$ cat src/rtl/ena_pattern_gen.sv
// Serialises a latched bit pattern MSB-first onto ena, then drains, while counting triggers.
// Optional PAT_GEN_LOOP_EN adds a loop input that replays the pattern back-to-back.
module ena_pattern_gen #(
  parameter int unsigned PAT_W     = 16,
  parameter int unsigned LEN_W     = 5,
  parameter int unsigned CNT_W     = 8,
  parameter int unsigned DRAIN_CYC = 2
) (
  input  logic             clk,
  input  logic             rst_n,
  input  logic             start,
  input  logic [PAT_W-1:0] pattern,
  input  logic [LEN_W-1:0] pat_len,
  input  logic             trigger,
`ifdef PAT_GEN_LOOP_EN
  input  logic             loop,
`endif
  output logic             ena,
  output logic             busy,
  output logic             done,
  output logic [CNT_W-1:0] trig_count
);

  localparam int unsigned DW = (DRAIN_CYC > 0) ? $clog2(DRAIN_CYC + 1) : 1;

  typedef enum logic [1:0] {StIdle, StShift, StDrain} state_e;

  state_e           state_q, state_d;
  logic [PAT_W-1:0] pat_q, pat_d;
  logic [LEN_W-1:0] bits_q, bits_d;
  logic [DW-1:0]    drain_q, drain_d;
  logic             ena_q, ena_d;
  logic             busy_q, busy_d;
  logic             done_q, done_d;
  logic [CNT_W-1:0] cnt_q, cnt_d;

  logic             len_ok;
  logic             loop_en;
  logic [PAT_W-1:0] first_sh, next_sh;

`ifdef PAT_GEN_LOOP_EN
  logic [LEN_W-1:0] len_q, len_d;
  logic [PAT_W-1:0] reload_sh;
  assign loop_en   = loop;
  assign reload_sh = pat_q >> (len_q - 1'b1);
`else
  assign loop_en = 1'b0;
`endif

  assign len_ok   = (pat_len != '0) && (pat_len <= LEN_W'(PAT_W));
  // Shifting instead of indexing keeps the bit select width-agnostic.
  assign first_sh = pattern >> (pat_len - 1'b1);
  assign next_sh  = pat_q >> (bits_q - 1'b1);

  always_comb begin
    state_d = state_q;
    pat_d   = pat_q;
    bits_d  = bits_q;
    drain_d = drain_q;
    ena_d   = ena_q;
    busy_d  = busy_q;
    done_d  = 1'b0;
    cnt_d   = cnt_q;
`ifdef PAT_GEN_LOOP_EN
    len_d   = len_q;
`endif

    if (busy_q && trigger && (cnt_q != '1)) begin
      cnt_d = cnt_q + 1'b1;
    end

    unique case (state_q)
      StIdle: begin
        if (start && len_ok) begin
          pat_d   = pattern;
          ena_d   = first_sh[0];
          busy_d  = 1'b1;
          cnt_d   = '0;
          bits_d  = pat_len - 1'b1;
          state_d = StShift;
`ifdef PAT_GEN_LOOP_EN
          len_d   = pat_len;
`endif
        end
      end
      StShift: begin
        if (bits_q != '0) begin
          ena_d  = next_sh[0];
          bits_d = bits_q - 1'b1;
        end else if (loop_en) begin
`ifdef PAT_GEN_LOOP_EN
          ena_d  = reload_sh[0];
          bits_d = len_q - 1'b1;
`endif
        end else begin
          ena_d = 1'b0;
          if (DRAIN_CYC == 0) begin
            busy_d  = 1'b0;
            done_d  = 1'b1;
            state_d = StIdle;
          end else begin
            drain_d = DW'(DRAIN_CYC);
            state_d = StDrain;
          end
        end
      end
      StDrain: begin
        ena_d   = 1'b0;
        drain_d = drain_q - 1'b1;
        if (drain_q <= DW'(1)) begin
          drain_d = '0;
          busy_d  = 1'b0;
          done_d  = 1'b1;
          state_d = StIdle;
        end
      end
      default: state_d = StIdle;
    endcase
  end

  always_ff @(posedge clk or negedge rst_n) begin
    if (!rst_n) begin
      state_q <= StIdle;
      pat_q   <= '0;
      bits_q  <= '0;
      drain_q <= '0;
      ena_q   <= 1'b0;
      busy_q  <= 1'b0;
      done_q  <= 1'b0;
      cnt_q   <= '0;
`ifdef PAT_GEN_LOOP_EN
      len_q   <= '0;
`endif
    end else begin
      state_q <= state_d;
      pat_q   <= pat_d;
      bits_q  <= bits_d;
      drain_q <= drain_d;
      ena_q   <= ena_d;
      busy_q  <= busy_d;
      done_q  <= done_d;
      cnt_q   <= cnt_d;
`ifdef PAT_GEN_LOOP_EN
      len_q   <= len_d;
`endif
    end
  end

  assign ena        = ena_q;
  assign busy       = busy_q;
  assign done       = done_q;
  assign trig_count = cnt_q;

endmodule

$ cat config.mk
export PLATFORM = ihp-sg13g2
export DESIGN_NAME = ena_pattern_gen
export DESIGN_NICKNAME = d
export VERILOG_FILES = /design/src/rtl/ena_pattern_gen.sv
export SDC_FILE = /design/constraint.sdc
export NUM_CORES = 1
export LEC_CHECK = 0
export ABC_CLOCK_PERIOD_IN_PS = 1700
export BUFFER_PORTS_ARGS = -buffer_cell sg13g2_buf_2
export CORE_MARGIN = 24
export CORE_UTILIZATION = 56
export CTS_CLUSTER_DIAMETER = 40
export DETAILED_ROUTE_END_ITERATION = 16
export HOLD_SLACK_MARGIN = 0.03
export PLACE_DENSITY = 0.81
export SYNTH_ARGS = -nofsm -noshare
export SYNTH_HDL_FRONTEND = slang
export SYNTH_SLANG_ARGS = --single-unit
$ cat constraint.sdc
create_clock -name clk -period 1.7 [get_ports clk]
set_clock_uncertainty 0.05 [all_clocks]
set_input_delay 0.34 -clock clk [delete_from_list [all_inputs] [get_ports clk]]
set_output_delay 0.34 -clock clk [all_outputs]
set_load 0.02 [all_outputs]
Word level (Yosys, flattened, before mapping)
Index checks and enable logic that the tools add are counted.
{"block": "word_totals", "register_bits": 36, "in_bits": 25, "out_inout_bits": 11, "elab_cells": 60}
{"block": "op_classes", "n_addsub": 4, "order_cmp": 2, "eq_ne": 7, "n_shift": 2, "mux": 20, "reduce_logical": 17}
{"cell": ">> shifter 16 x 5 -> 1 bit", "n": 2}
{"cell": "2-to-1 mux 8 bit", "n": 3}
{"cell": "2-to-1 mux 5 bit", "n": 2}
{"cell": "one-hot mux 5 bit (2 select lines)", "n": 1}
{"cell": "nonzero test 5 bit", "n": 2}
{"cell": "subtractor 5 x 1 -> 5 bit, second input constant", "n": 2}
{"cell": "AND reduction 3 bit", "n": 3}
{"cell": "adder 8 x 1 -> 8 bit, second input constant", "n": 1}
{"cell": "2-to-1 mux 2 bit", "n": 4}
{"cell": "!= test 2 bit, second input constant", "n": 4}
{"cell": "!= test 8 bit, second input constant", "n": 1}
{"cell": "2-to-1 mux 1 bit", "n": 6}
{"cell": "one-hot mux 2 bit (3 select lines)", "n": 1}
{"cell": "AND reduction 2 bit", "n": 3}
{"cell": "nonzero test 2 bit", "n": 3}
{"cell": "less-or-equal comparator 5 bit, second input constant", "n": 1}
{"cell": "logical AND 1 bit", "n": 4}
{"cell": "one-hot mux 2 bit (2 select lines)", "n": 1}
{"cell": "one-hot mux 1 bit (3 select lines)", "n": 1}
{"cell": "nonzero test 3 bit", "n": 1}
{"cell": "equality test 2 x 1 -> 1 bit, second input constant", "n": 1}
{"cell": "equality test 2 bit, second input constant", "n": 1}
{"cell": "less-or-equal comparator 2 x 1 -> 1 bit, second input constant", "n": 1}
{"cell": "zero test 2 bit", "n": 1}
{"cell": "other kinds (2)", "n": 2}

Logic depth before layout (Yosys ltp)
Gate-level depths: netlist of run 1.
{"block": "logic_depth", "depth_word": 5, "ltp_mapped": 7, "ltp_nobuf": 6}

Worst setup path before layout of run 1
Ideal clock, no wire load.
{"block": "synth_timing", "path_kind": "in2reg", "startpoint": "in pat_len[2]", "endpoint": "reg pat_q[15]", "setup_ns": 0.122, "arrival_time_ns": 1.112, "required_time_ns": 1.528, "setup_slack_ns": 0.416, "path_stages": 6, "n_path_buf": 2, "cell_sequence": "buf_16 nor4_2 xnor2_1 and3_2 buf_8 mux2_1"}
{"block": "synth_via", "elab_chain_cells": 4, "word_cells_on_any_way": 5, "classes_between": "order compare: 1; reduce/logical: 4"}
{"element": "from (decl)", "line_no": "13", "text": "input logic [LEN_W-1:0] pat_len,"}
{"element": "less-or-equal comparator 5 bit or nonzero test 5 bit (tied branches)", "line_no": "50", "text": "assign len_ok = (pat_len != '0) && (pat_len <= LEN_W'(PAT_W));"}
{"element": "logical AND 1 bit *", "line_no": "50"}
{"element": "logical AND 1 bit *", "line_no": "74", "text": "if (start && len_ok) begin"}
{"element": "AND reduction 2 bit (no source line) *"}
{"element": "to (signal assigned)", "line_no": "136", "text": "pat_q <= pat_d;"}
{"element": "to (decl)", "line_no": "29", "text": "logic [PAT_W-1:0] pat_q, pat_d;"}
Mark *: on every way between the ends. The rest lies on a longest branch, timed or not.
A chain may end at the register's enable or synchronous reset.

Worst setup path in the final report of run 1
{"block": "layout_timing", "startpoint": "in pat_len[1]", "endpoint": "reg pat_q[1]"}
Same word-level chain as after synthesis.

==> impl_results.md, run 1 <==
- Detailed-router iteration count before antenna repair: 4
- Via count of the first global-routing pass: approximately 1,700
- Run status: finished clean
- Hold WC Path Type: primary input to register
- DRT Wirelength: between 6 and 7 mm
- DIE WIDTH: 128.6 microns
- Number of antenna violations at the first check in global routing: 0
- Mean routed wirelength per cell: approximately 25 microns
- Cells after DPL: roughly 250
- Clock root buffer master: sg13g2_buf_4
- Count of antenna diodes in the layout: 0
- Clock H-tree levels: 3
- Die Area: between 15,000 and 20,000 sq um
- Kind of capture point of the worst setup path: register
- Max-cap violation count: 0
- ANT nets after route: 0
- Mapped Nets: 230
- Die Y: about 130 microns
- TritonCTS clock tree: done
- Most common library cell in the layout ignoring fill and taps: sg13g2_buf_2
- Clk sinks: 36
- Average vias per placed instance: about 6.0
- WS Path Type: primary input to register
- Most used cells in the layout excluding fill and tap cells: 37 x sg13g2_buf_2, 36 x sg13g2_dfrbpq_1, 17 x sg13g2_mux2_1
- Post-synthesis instance total: between 200 and 250
- Clock period minus worst slack: roughly 1.3 ns
- TritonCTS buffer count: 9
- Unrepaired setup endpoints after global routing: no
- Register-to-register setup slack: ~0.46 ns
- Post-synthesis area per instance: between 15 and 20 sq um
- Maximum vdd ir drop: roughly 7.1 mV
- Seq. cell area: around 1800 sq um
- Crit path launch type: primary input
- Number of cell rows: 20
- Hold path start: pattern[11]
- Pwr dens: around 750 nW/um^2
- Least-Margin Pin Slew: ~0.24 ns
- Hold buffers post-CTS: 0
- Tapcells inserted: 0
- Residual overflow from global routing: 0
- Worst Hold Endpoint: pat_q[11]$_DFFE_PN0P_
- Pin count of the biggest net entering global routing: 9
- Layout filler cell count: 313
- Peak clock frequency supported by timing: 774.5 MHz
- Fraction of layout instances using a drive strength above 1: 20.77%
- Port-buffer cells: 35
- Global placement routability congestion: slightly below 0.5
- Number of cells on the worst reg-to-reg path: 7
- First DRT Iteration DRCs: approximately 120
- Post-layout net count: roughly 280
- Cell Area, Synth: about 3600 sq um
- Total leakage power: between 150 and 200 nW
- Max-slew headroom: about nine tenths
- Finished Layout Cells: between 200 and 300
- Final setup violation count: 0
- Initial standard-cell utilization of the core: about three fifths
- Endpoint of the lowest-slack register-to-register path: ena$_DFFE_PN0P_
- Total Routing Usage GR: between 5 and 6%
- Insertion delay to the later sink of the worst-skew pair: approximately 0.22 ns
- Max-fanout violation count: 0
- PostCTS Resize Cnt: 0
- Placeable core area: between 6000 and 7000 sq um
- Final Hold Viols: 0
- FF+latch count, synth: 36
- Setup bufs post-CTS: 0
- Post-detailed-route DRC marker count: 0
- Synth-to-layout area growth: 11.36%
- R2R Path Start: bits_q[1]$_DFFE_PN0P_
- Setup TNS after final layout: 0 ns
- Maximum net fanout on the critical path: 6
- Clock tree buffer depth: 2
- Worst hold path stage count: 3
- Top-level I/O count: 36
- Crit path DAT: 1.35 ns
- Data required time of the critical path: about 1.8 ns
- First-pass GRT wire length: about 11 mm
- Sequential element share of the synthesized area: around 48%
- Synth warnings: 1
- Final number of max-transition violations: 0
- Multi-input gate area: approximately 1600 sq um
- Final period utilization: between 70% and 80%
- Via count of the routed design: 1,550
- Final HPWL DP: between 5 and 6 mm
- CTS clk-pin slew, worst paths: around 0.04 ns
- Count of cell types in the netlist: 31
==> logic make-up after synthesis <==
kind of cell / after synthesis / synth area share (%)
XOR/XNOR: 10 / 3.986
buffers and inverters: 19 / 6.328
flip-flops: 36 / 48.44
AO/OA/AOI/OAI: 45 / 13.05
AND/OR/NAND/NOR: 78 / 19.73
multiplexers: 17 / 8.471
==> layer usage <==
| metal | global-route usage (%) | vias up | wire length, microns |
|---|---|---|---|
| Metal3 | 9.418 | 30 | 3001 |
| Metal5 | 0 | - | 15 |
| Metal1 | - | 855 | - |
| Metal2 | 14.96 | 663 | 3395 |
| Metal4 | 0.05731 | 2 | 148 |
==> metrics by stage <==
step                hold WS [ns]  util [%]  total power [mW]  cell area (sq um)  setup slack [ns]
CTS                       0.2282     66.52             3.042               4055            0.4098
floorplan                 0.2147         -             2.431               3642            0.4165
global placement          0.2373     64.02             2.630               3903            0.2240
global route              0.2360     66.52             3.217               4055            0.3316
finish                    0.2371     66.52             3.039               4055            0.4088
detailed placement        0.2479     64.02             2.649               3903            0.1735
==> cells in the mapped netlist (all sizes together) <==
cell	n	share of area, %
or2	1	0.25
a21oi	11	3.0
o21ai	16	4.0
dfrbpq	36	48
nand4	3	0.90
nand3	12	3.0
and2	7	1.7
xor2	6	2.4
nor2	13	2.6
nor4	1	0.60
buf	9	4.8
nor3	8	2.2
xnor2	4	1.6
inv	10	1.5
and3	2	0.70
or3	1	0.35
nor2b	8	2.3
a221oi	4	1.6
a22oi	9	2.7
mux2	17	8.5
nand2b	9	2.2
a21o	5	1.7
nand3b	2	0.70
nand2	11	2.2
==> worst max path at each step <==
stage / startpoint / endpoint / depth (start not counted)
floorplan: pat_len[2] / pat_q[15]$_DFFE_PN0P_ / 6
global placement: pat_len[1] / pat_q[1]$_DFFE_PN0P_ / 6
detailed placement: pat_len[1] / pat_q[1]$_DFFE_PN0P_ / 6
CTS: pat_len[1] / pat_q[1]$_DFFE_PN0P_ / 6
global route: pat_len[1] / pat_q[1]$_DFFE_PN0P_ / 6
finish: pat_len[1] / pat_q[1]$_DFFE_PN0P_ / 6
==> state kept, by name (all words and copies together), names as in the netlist <==
signal      count
drain_q         2
pat_q          16
trig_count      8
ena             1
bits_q          5
state_q         2
busy            1
done            1
==> layout make-up <==
class / instances / share of cell area, %
Clock buffer: 9 / 3.221
Sequential cell: 36 / 43.49
Timing Repair Buffer: 51 / 10.78
Inverter: 10 / 1.342
Multi-Input combinational cell: 150 / 40.63
Clock inverter: 4 / 0.5369
==> critical path, stage by stage <==
cell and delay [ns]:
sg13g2_buf_2 0.09, sg13g2_nor4_2 0.19, sg13g2_xnor2_1 0.14, sg13g2_and3_2 0.21
sg13g2_buf_1 0.18, sg13g2_mux2_1 0.20
==> where the power goes <==
group	switching, mW	internal (mW)
Combinational	0.447	0.415
Sequential	0.183	1.60
Clock	0.191	0.201
Total	0.820	2.22
(Power assumes the default switching activity.)
==> inputs of run 2 (changes only) <==
Settings changed: ABC_CLOCK_PERIOD_IN_PS 1700 to 1050, CORE_UTILIZATION 56 to 51, PLACE_DENSITY 0.81 to 0.77.
Clock period 1.7 ns to 1.05 ns, I/O delays scaled along.
==> run 2 against run 1 <==
The run now ends with setup timing unresolved. Flip-flop and latch count stayed put. Combinational power is 110% higher. Global-route usage is 0.11 points higher. Sequential share of layout area is 5.1 points lower. Core utilization is 2.3 points higher. Cell area is 14% higher. Sequential power is 59% higher. Worst hold slack worse by 0.13 ns. First-iteration DRC count is 28% lower. Critical path type unchanged. Critical endpoint is now bits_q[3]$_DFFE_PN0P_.
==> impl_results.md, run 2 (synthesis gave the netlist of run 1 again) <==
- ANT nets after route: 0
- Final number of max-transition violations: 0
- Clock period minus worst slack: ~1.1 ns
- Final setup violation count: 22
- Detailed-router iteration count before antenna repair: 4
- Standard cell with the maximum stage delay on the critical path: sg13g2_and3_2
- Final WS setup: -0.06535 ns
- Multi-input gate area: ~1700 sq um
- Setup TNS after final layout: -0.4085 ns
- Crit path launch type: primary input
- Post-detailed-route DRC marker count: 0
- DRT Wirelength: between 7 and 8 mm
- Clock H-tree levels: 3
- Tapcells inserted: 0
- Metal3 usage in global routing: 8.840%
- Max-fanout violation count: 0
- Die Y: 132.5 microns
- Metal4 Use GR: less than 1%
- Crit path DAT: around 1.2 ns
- Clk sinks: 36
- DIE WIDTH: roughly 130 microns
- WS Path Type: primary input to register
- Insertion delay to the later sink of the worst-skew pair: around 0.22 ns
- Number of buffers and inverters on the critical path: 2
- Number of cell rows: 21
- Cells after DPL: 281
- Placeable core area: roughly 6700 sq um
- Placed Instance Area: between 4000 and 5000 sq um
- Total leakage power: approximately 160 nW
- Port-buffer cells: 35
- Final instance area: 4614 sq um
- Violations in the final reports: setup timing
- GR Util Metal2: 15.68%
- Residual overflow from global routing: 0
- Average vias per placed instance: between 5 and 6
- Total Power Consumption: roughly 5.3 mW
- Fin util: 68.80%
- Number of antenna violations at the first check in global routing: 0
- Hold buffers post-CTS: 0
- Count of antenna diodes in the layout: 0
- Max-slew headroom: between 90% and 100%
- Final period utilization: 106.2%
- Synth-to-layout area growth: 26.71%
- Via count of the first global-routing pass: 1,839
- Longest individual stage delay on the worst path: ~0.20 ns
- Finished Layout Cells: slightly above 300
- CTS clk-pin slew, worst paths: approximately 0.040 ns
- First DRT Iteration DRCs: a little over 80
- First-pass GRT wire length: between 10 and 15 mm
- Max reg flops: 16
- Peak clock frequency supported by timing: approximately 900 MHz
- Total Routing Usage GR: just over 6%
- Most used cells in the layout excluding fill and tap cells: 43 x sg13g2_buf_2, 41 x sg13g2_buf_1, 33 x sg13g2_dfrbpq_1
- Layer with the highest usage: Metal2
- Final HPWL DP: about 5.7 mm
- Cell class contributing the biggest share of worst-path delay: simple AND/OR/NAND/NOR gates
- Post-layout net count: ~330
- Seq. cell area: between 1500 and 2000 sq um
- TritonCTS clock tree: done
- Max-cap violation count: 0
- Die Area: around 18,000 sq um
- Maximum vdd ir drop: 9.691 mV
- Pin count of the biggest net entering global routing: 9
- Least-Margin Pin Slew: 0.2081 ns
- Initial standard-cell utilization of the core: about 54%
- Unrepaired setup endpoints after global routing: yes
- Final Hold Viols: 0
- WHS: 0.1111 ns
- Data required time of the critical path: 1.09 ns
- Via count of the routed design: ~1,800
- Clock tree buffer depth: 2
- Mean routed wirelength per cell: 24.34 microns
- Most common library cell in the layout ignoring fill and taps: sg13g2_buf_2
- Run status: finished with violations
- Layout filler cell count: between 300 and 400
- Clock root buffer master: sg13g2_buf_4
- Worst setup slack after placement: -0.4209 ns
- Cell Chain, Critical Path: buf_16 -> nor4_2 -> xnor2_1 -> and3_2 -> buf_8 -> a21oi_2 -> or3_1 -> a22oi_1
- Pwr dens: between 1000 and 1500 nW/um^2
- Top-level I/O count: 36
- Global placement routability congestion: approximately 0.5
- Fraction of layout instances using a drive strength above 1: 27.06%
- Most flops, register: pat_q
- Hold WC Path Type: primary input to register
- Kind of capture point of the worst setup path: register
- TritonCTS buffer count: 9
- Maximum net fanout on the critical path: 3
==> run 2: changes by cell type in the layout (fill, tap and decap cells not counted), sizes merged <==
cell,delta
buf,+43
==> run 2: worst paths after layout <==
kind / from / end / slack, ns / cells after the start
max: pat_len[0] / bits_q[3]$_DFFE_PN0P_ / -0.07 / 8
min: pattern[11] / pat_q[11]$_DFFE_PN0P_ / 0.11 / 3
max reg2reg: bits_q[0]$_DFFE_PN0P_ / bits_q[1]$_DFFE_PN0P_ / 0 / 6
min reg2reg: trig_count[7]$_DFF_PN0_ / trig_count[7]$_DFF_PN0_ / 0.25 / 2
max in group asynchronous: rst_n / trig_count[1]$_DFF_PN0_ / 0.50 / 2
min in group asynchronous: rst_n / bits_q[3]$_DFFE_PN0P_ / 0.17 / 1
==> run 2: report_power, final <==
part           internal, mW  switching [mW]
Combinational         0.929           0.890
Clock                 0.325           0.304
Sequential             2.61           0.242
Total                  3.86            1.44
==> run 2: per-layer routing <==
layer,routed length [microns],share of wire [%]
Metal2,3984,54
Metal3,2927,40
Metal4,449,6.1
Metal5,14,0.19
==> run 2: layout make-up <==
cell class                      instances  share of cell area [%]
Sequential cell                        36                   38.34
Clock inverter                          4                  0.4719
Multi-Input combinational cell        150                   36.57
Inverter                               10                   1.219
Timing Repair Buffer                   94                   20.57
Clock buffer                            9                   2.831
==> run 2: worst register-to-register path, stage by stage (launching register included) <==
cell and delay [ns]:
sg13g2_dfrbpq_2 0.19, sg13g2_nor3_2 0.12, sg13g2_nor2b_2 0.19, sg13g2_a21oi_2 0.11, sg13g2_nor2b_2 0.12, sg13g2_buf_1 0.07, sg13g2_a22oi_1 0.06
==> run 2: repair_timing <==
item | in CTS | in global routing
setup endpoints to repair | 17 | 32
setup buffers | 4 | 8
resized for setup | 14 | 21
pin swaps | 7 | 10
==> inputs of run 3 (changes only) <==
Settings changed: CORE_UTILIZATION 51 to 52, CTS_BUF_LIST from default to sg13g2_buf_4, PLACE_DENSITY 0.77 to 0.79.
==> run 3 against run 2 <==
The run still ends with setup timing unresolved. Global-route usage decreased by 0.47 points. Flip-flop and latch count unchanged. Combinational power increased by 6%. Worst setup slack got worse by 0.00053 ns. First-iteration DRC count decreased by 4.8%. Routed wire length increased by 2.9%. Sequential power about the same. Critical path depth decreased by 1. Worst hold slack improved by 0.017 ns. Clock-buffer cell count unchanged. Register-to-register slack got worse by 0.07 ns. Highest routed layer unchanged.
==> impl_results.md, run 3 (synthesis gave the netlist of run 1 again) <==
- Run status: finished with violations
- Violations in the final reports: setup timing
- Peak clock frequency supported by timing: approximately 900 MHz
- Hold path start: pattern[11]
- Final Hold Viols: 0
- Hold WC Path Type: primary input to register
- Clock tree buffer depth: 2
- Final setup violation count: 14
- Clock H-tree levels: 3
- Clock period minus worst slack: 1.116 ns
- Insertion delay to the later sink of the worst-skew pair: 0.22 ns
- Initial standard-cell utilization of the core: between 50 and 60%
- Pin count of the biggest net entering global routing: 9
- Die Y: 131.7 microns
- Placeable core area: approximately 6600 sq um
- Unrepaired setup endpoints after global routing: yes
- Endpoint of the lowest-slack register-to-register path: ena$_DFFE_PN0P_
- Post-detailed-route DRC marker count: 0
- Origin of the worst setup path: bits_q[1]$_DFFE_PN0P_
- WHS: between 0.1 and 0.15 ns
- Capturing element of the worst setup path: ena$_DFFE_PN0P_
- ANT nets after route: 0
- Detailed-routed wire length on Metal3: roughly 3.0 mm
- Detailed-router iteration count before antenna repair: 4
- Least-Margin Pin Slew: between 0.2 and 0.25 ns
- Final period utilization: 106.3%
- Number of cells on the worst reg-to-reg path: 7
- Pwr dens: between 1000 and 1500 nW/um^2
- Number of cell rows: 21
- Average vias per placed instance: 5.856
- TritonCTS clock tree: done
- Cells after DPL: 280
- Final HPWL DP: between 5 and 6 mm
- Via count of the routed design: ~1,700
- Most used cells in the layout excluding fill and tap cells: 42 x sg13g2_buf_2, 35 x sg13g2_buf_1, 33 x sg13g2_dfrbpq_1
- Total Routing Usage GR: between 5 and 6%
- Clock root buffer master: sg13g2_buf_4
- Max-slew headroom: roughly nine tenths
- Routed wl Metal4: roughly 240 microns
- Clk sinks: 36
- Maximum net fanout on the critical path: 4
- First DRT Iteration DRCs: 79
- Global placement routability congestion: 0.5032
- Mean routed wirelength per cell: approximately 25 microns
- Die Area: between 15,000 and 20,000 sq um
- Top-level I/O count: 36
- Max-fanout violation count: 0
- Crit path launch type: register
- WS Path Type: register to register
- Maximum vdd ir drop: around 12 mV
- Register-to-register setup slack: -0.07 ns
- Port-buffer cells: 35
- Data required time of the critical path: 1.08 ns
- Count of antenna diodes in the layout: 0
- Hold buffers post-CTS: 0
- Residual overflow from global routing: 0
- CTS clk-pin slew, worst paths: about 0.04 ns
- Setup TNS after final layout: -0.2393 ns
- First-pass GRT wire length: 10.95 mm
- Synth-to-layout area growth: 28.65%
- Fin util: between 70% and 80%
- Via count of the first global-routing pass: ~1,700
- Metal2 routed wirelength after detailed routing: ~4.3 mm
- DRT Wirelength: approximately 7.6 mm
- DIE WIDTH: approximately 130 microns
- Final WS setup: -0.06588 ns
- Tapcells inserted: 0
- Worst setup slack after placement: -0.2283 ns
- R2R Path Start: bits_q[1]$_DFFE_PN0P_
- Post-layout net count: 321
- Max-cap violation count: 0
- Crit path DAT: 1.15 ns
- Most common library cell in the layout ignoring fill and taps: sg13g2_buf_2
- Kind of capture point of the worst setup path: register
- Fraction of layout instances using a drive strength above 1: between 20% and 30%
- Max reg flops: 16
- Finished Layout Cells: around 300
- Layout filler cell count: between 200 and 300
- Most flops, register: pat_q
- TritonCTS buffer count: 9
- Final number of max-transition violations: 0
- Total leakage power: between 150 and 200 nW
- Number of antenna violations at the first check in global routing: 0
[run 3: where the power goes]
| group | internal [mW] | switching [mW] |
|---|---|---|
| sequential | 2.60 | 0.249 |
| combinational | 0.997 | 0.935 |
| clock | 0.325 | 0.304 |
| total | 3.93 | 1.49 |
[run 3: layout make-up]
| cell class | count | area [sq um] | share of cell area, % |
|---|---|---|---|
| clock inverter | 4 | 21.77 | 0.4648 |
| sequential | 36 | 1769 | 37.76 |
| multi-input combinational | 150 | 1711 | 36.52 |
| inverter | 10 | 56.25 | 1.201 |
| timing repair buffer | 89 | 996.1 | 21.26 |
| clock buffer | 9 | 130.6 | 2.789 |
[run 3: critical path: stages, from the launching register on]
cell	delay, ns
sg13g2_dfrbpq_2	0.22
sg13g2_buf_2	0.10
sg13g2_and2_1	0.09
sg13g2_a21oi_1	0.09
sg13g2_a21o_1	0.14
sg13g2_a21oi_2	0.06
sg13g2_o21ai_1	0.10
sg13g2_nand4_1	0.13
[run 3: how the worst min path moves through the flow]
| stage | endpoint | cells past startpoint |
|---|---|---|
| 2_1_floorplan | done$_DFF_PN0_ | 1 |
| 5_1_grt | pat_q[11]$_DFFE_PN0P_ | 3 |
| 3_5_place_dp | done$_DFF_PN0_ | 1 |
| 6_report | pat_q[11]$_DFFE_PN0P_ | 3 |
| 3_3_place_gp | trig_count[7]$_DFF_PN0_ | 2 |
| 4_1_cts | pat_q[11]$_DFFE_PN0P_ | 3 |
[run 3: layer usage]
layer	vias to the layer above	GRT usage, %	part of all wire (%)
Metal1	932	-	-
Metal2	769	14.49	57
Metal3	42	8.496	40
Metal4	2	0	3.1
Metal5	-	0	0.33
[run 3: per-stage QoR]
step	cell area [sq um]	total power [mW]
3_3_place_gp	4173	4.423
2_1_floorplan	3642	3.940
5_1_grt	4685	5.710
4_1_cts	4376	5.202
6_report	4685	5.415
3_5_place_dp	4173	4.489
[run 3: what timing repair did]
| action | in CTS | in global routing |
|---|---|---|
| gates resized for setup | 8 | 34 |
| setup buffers | 2 | 5 |
| setup endpoints to repair | 4 | 30 |
| pin swaps | 6 | 21 |
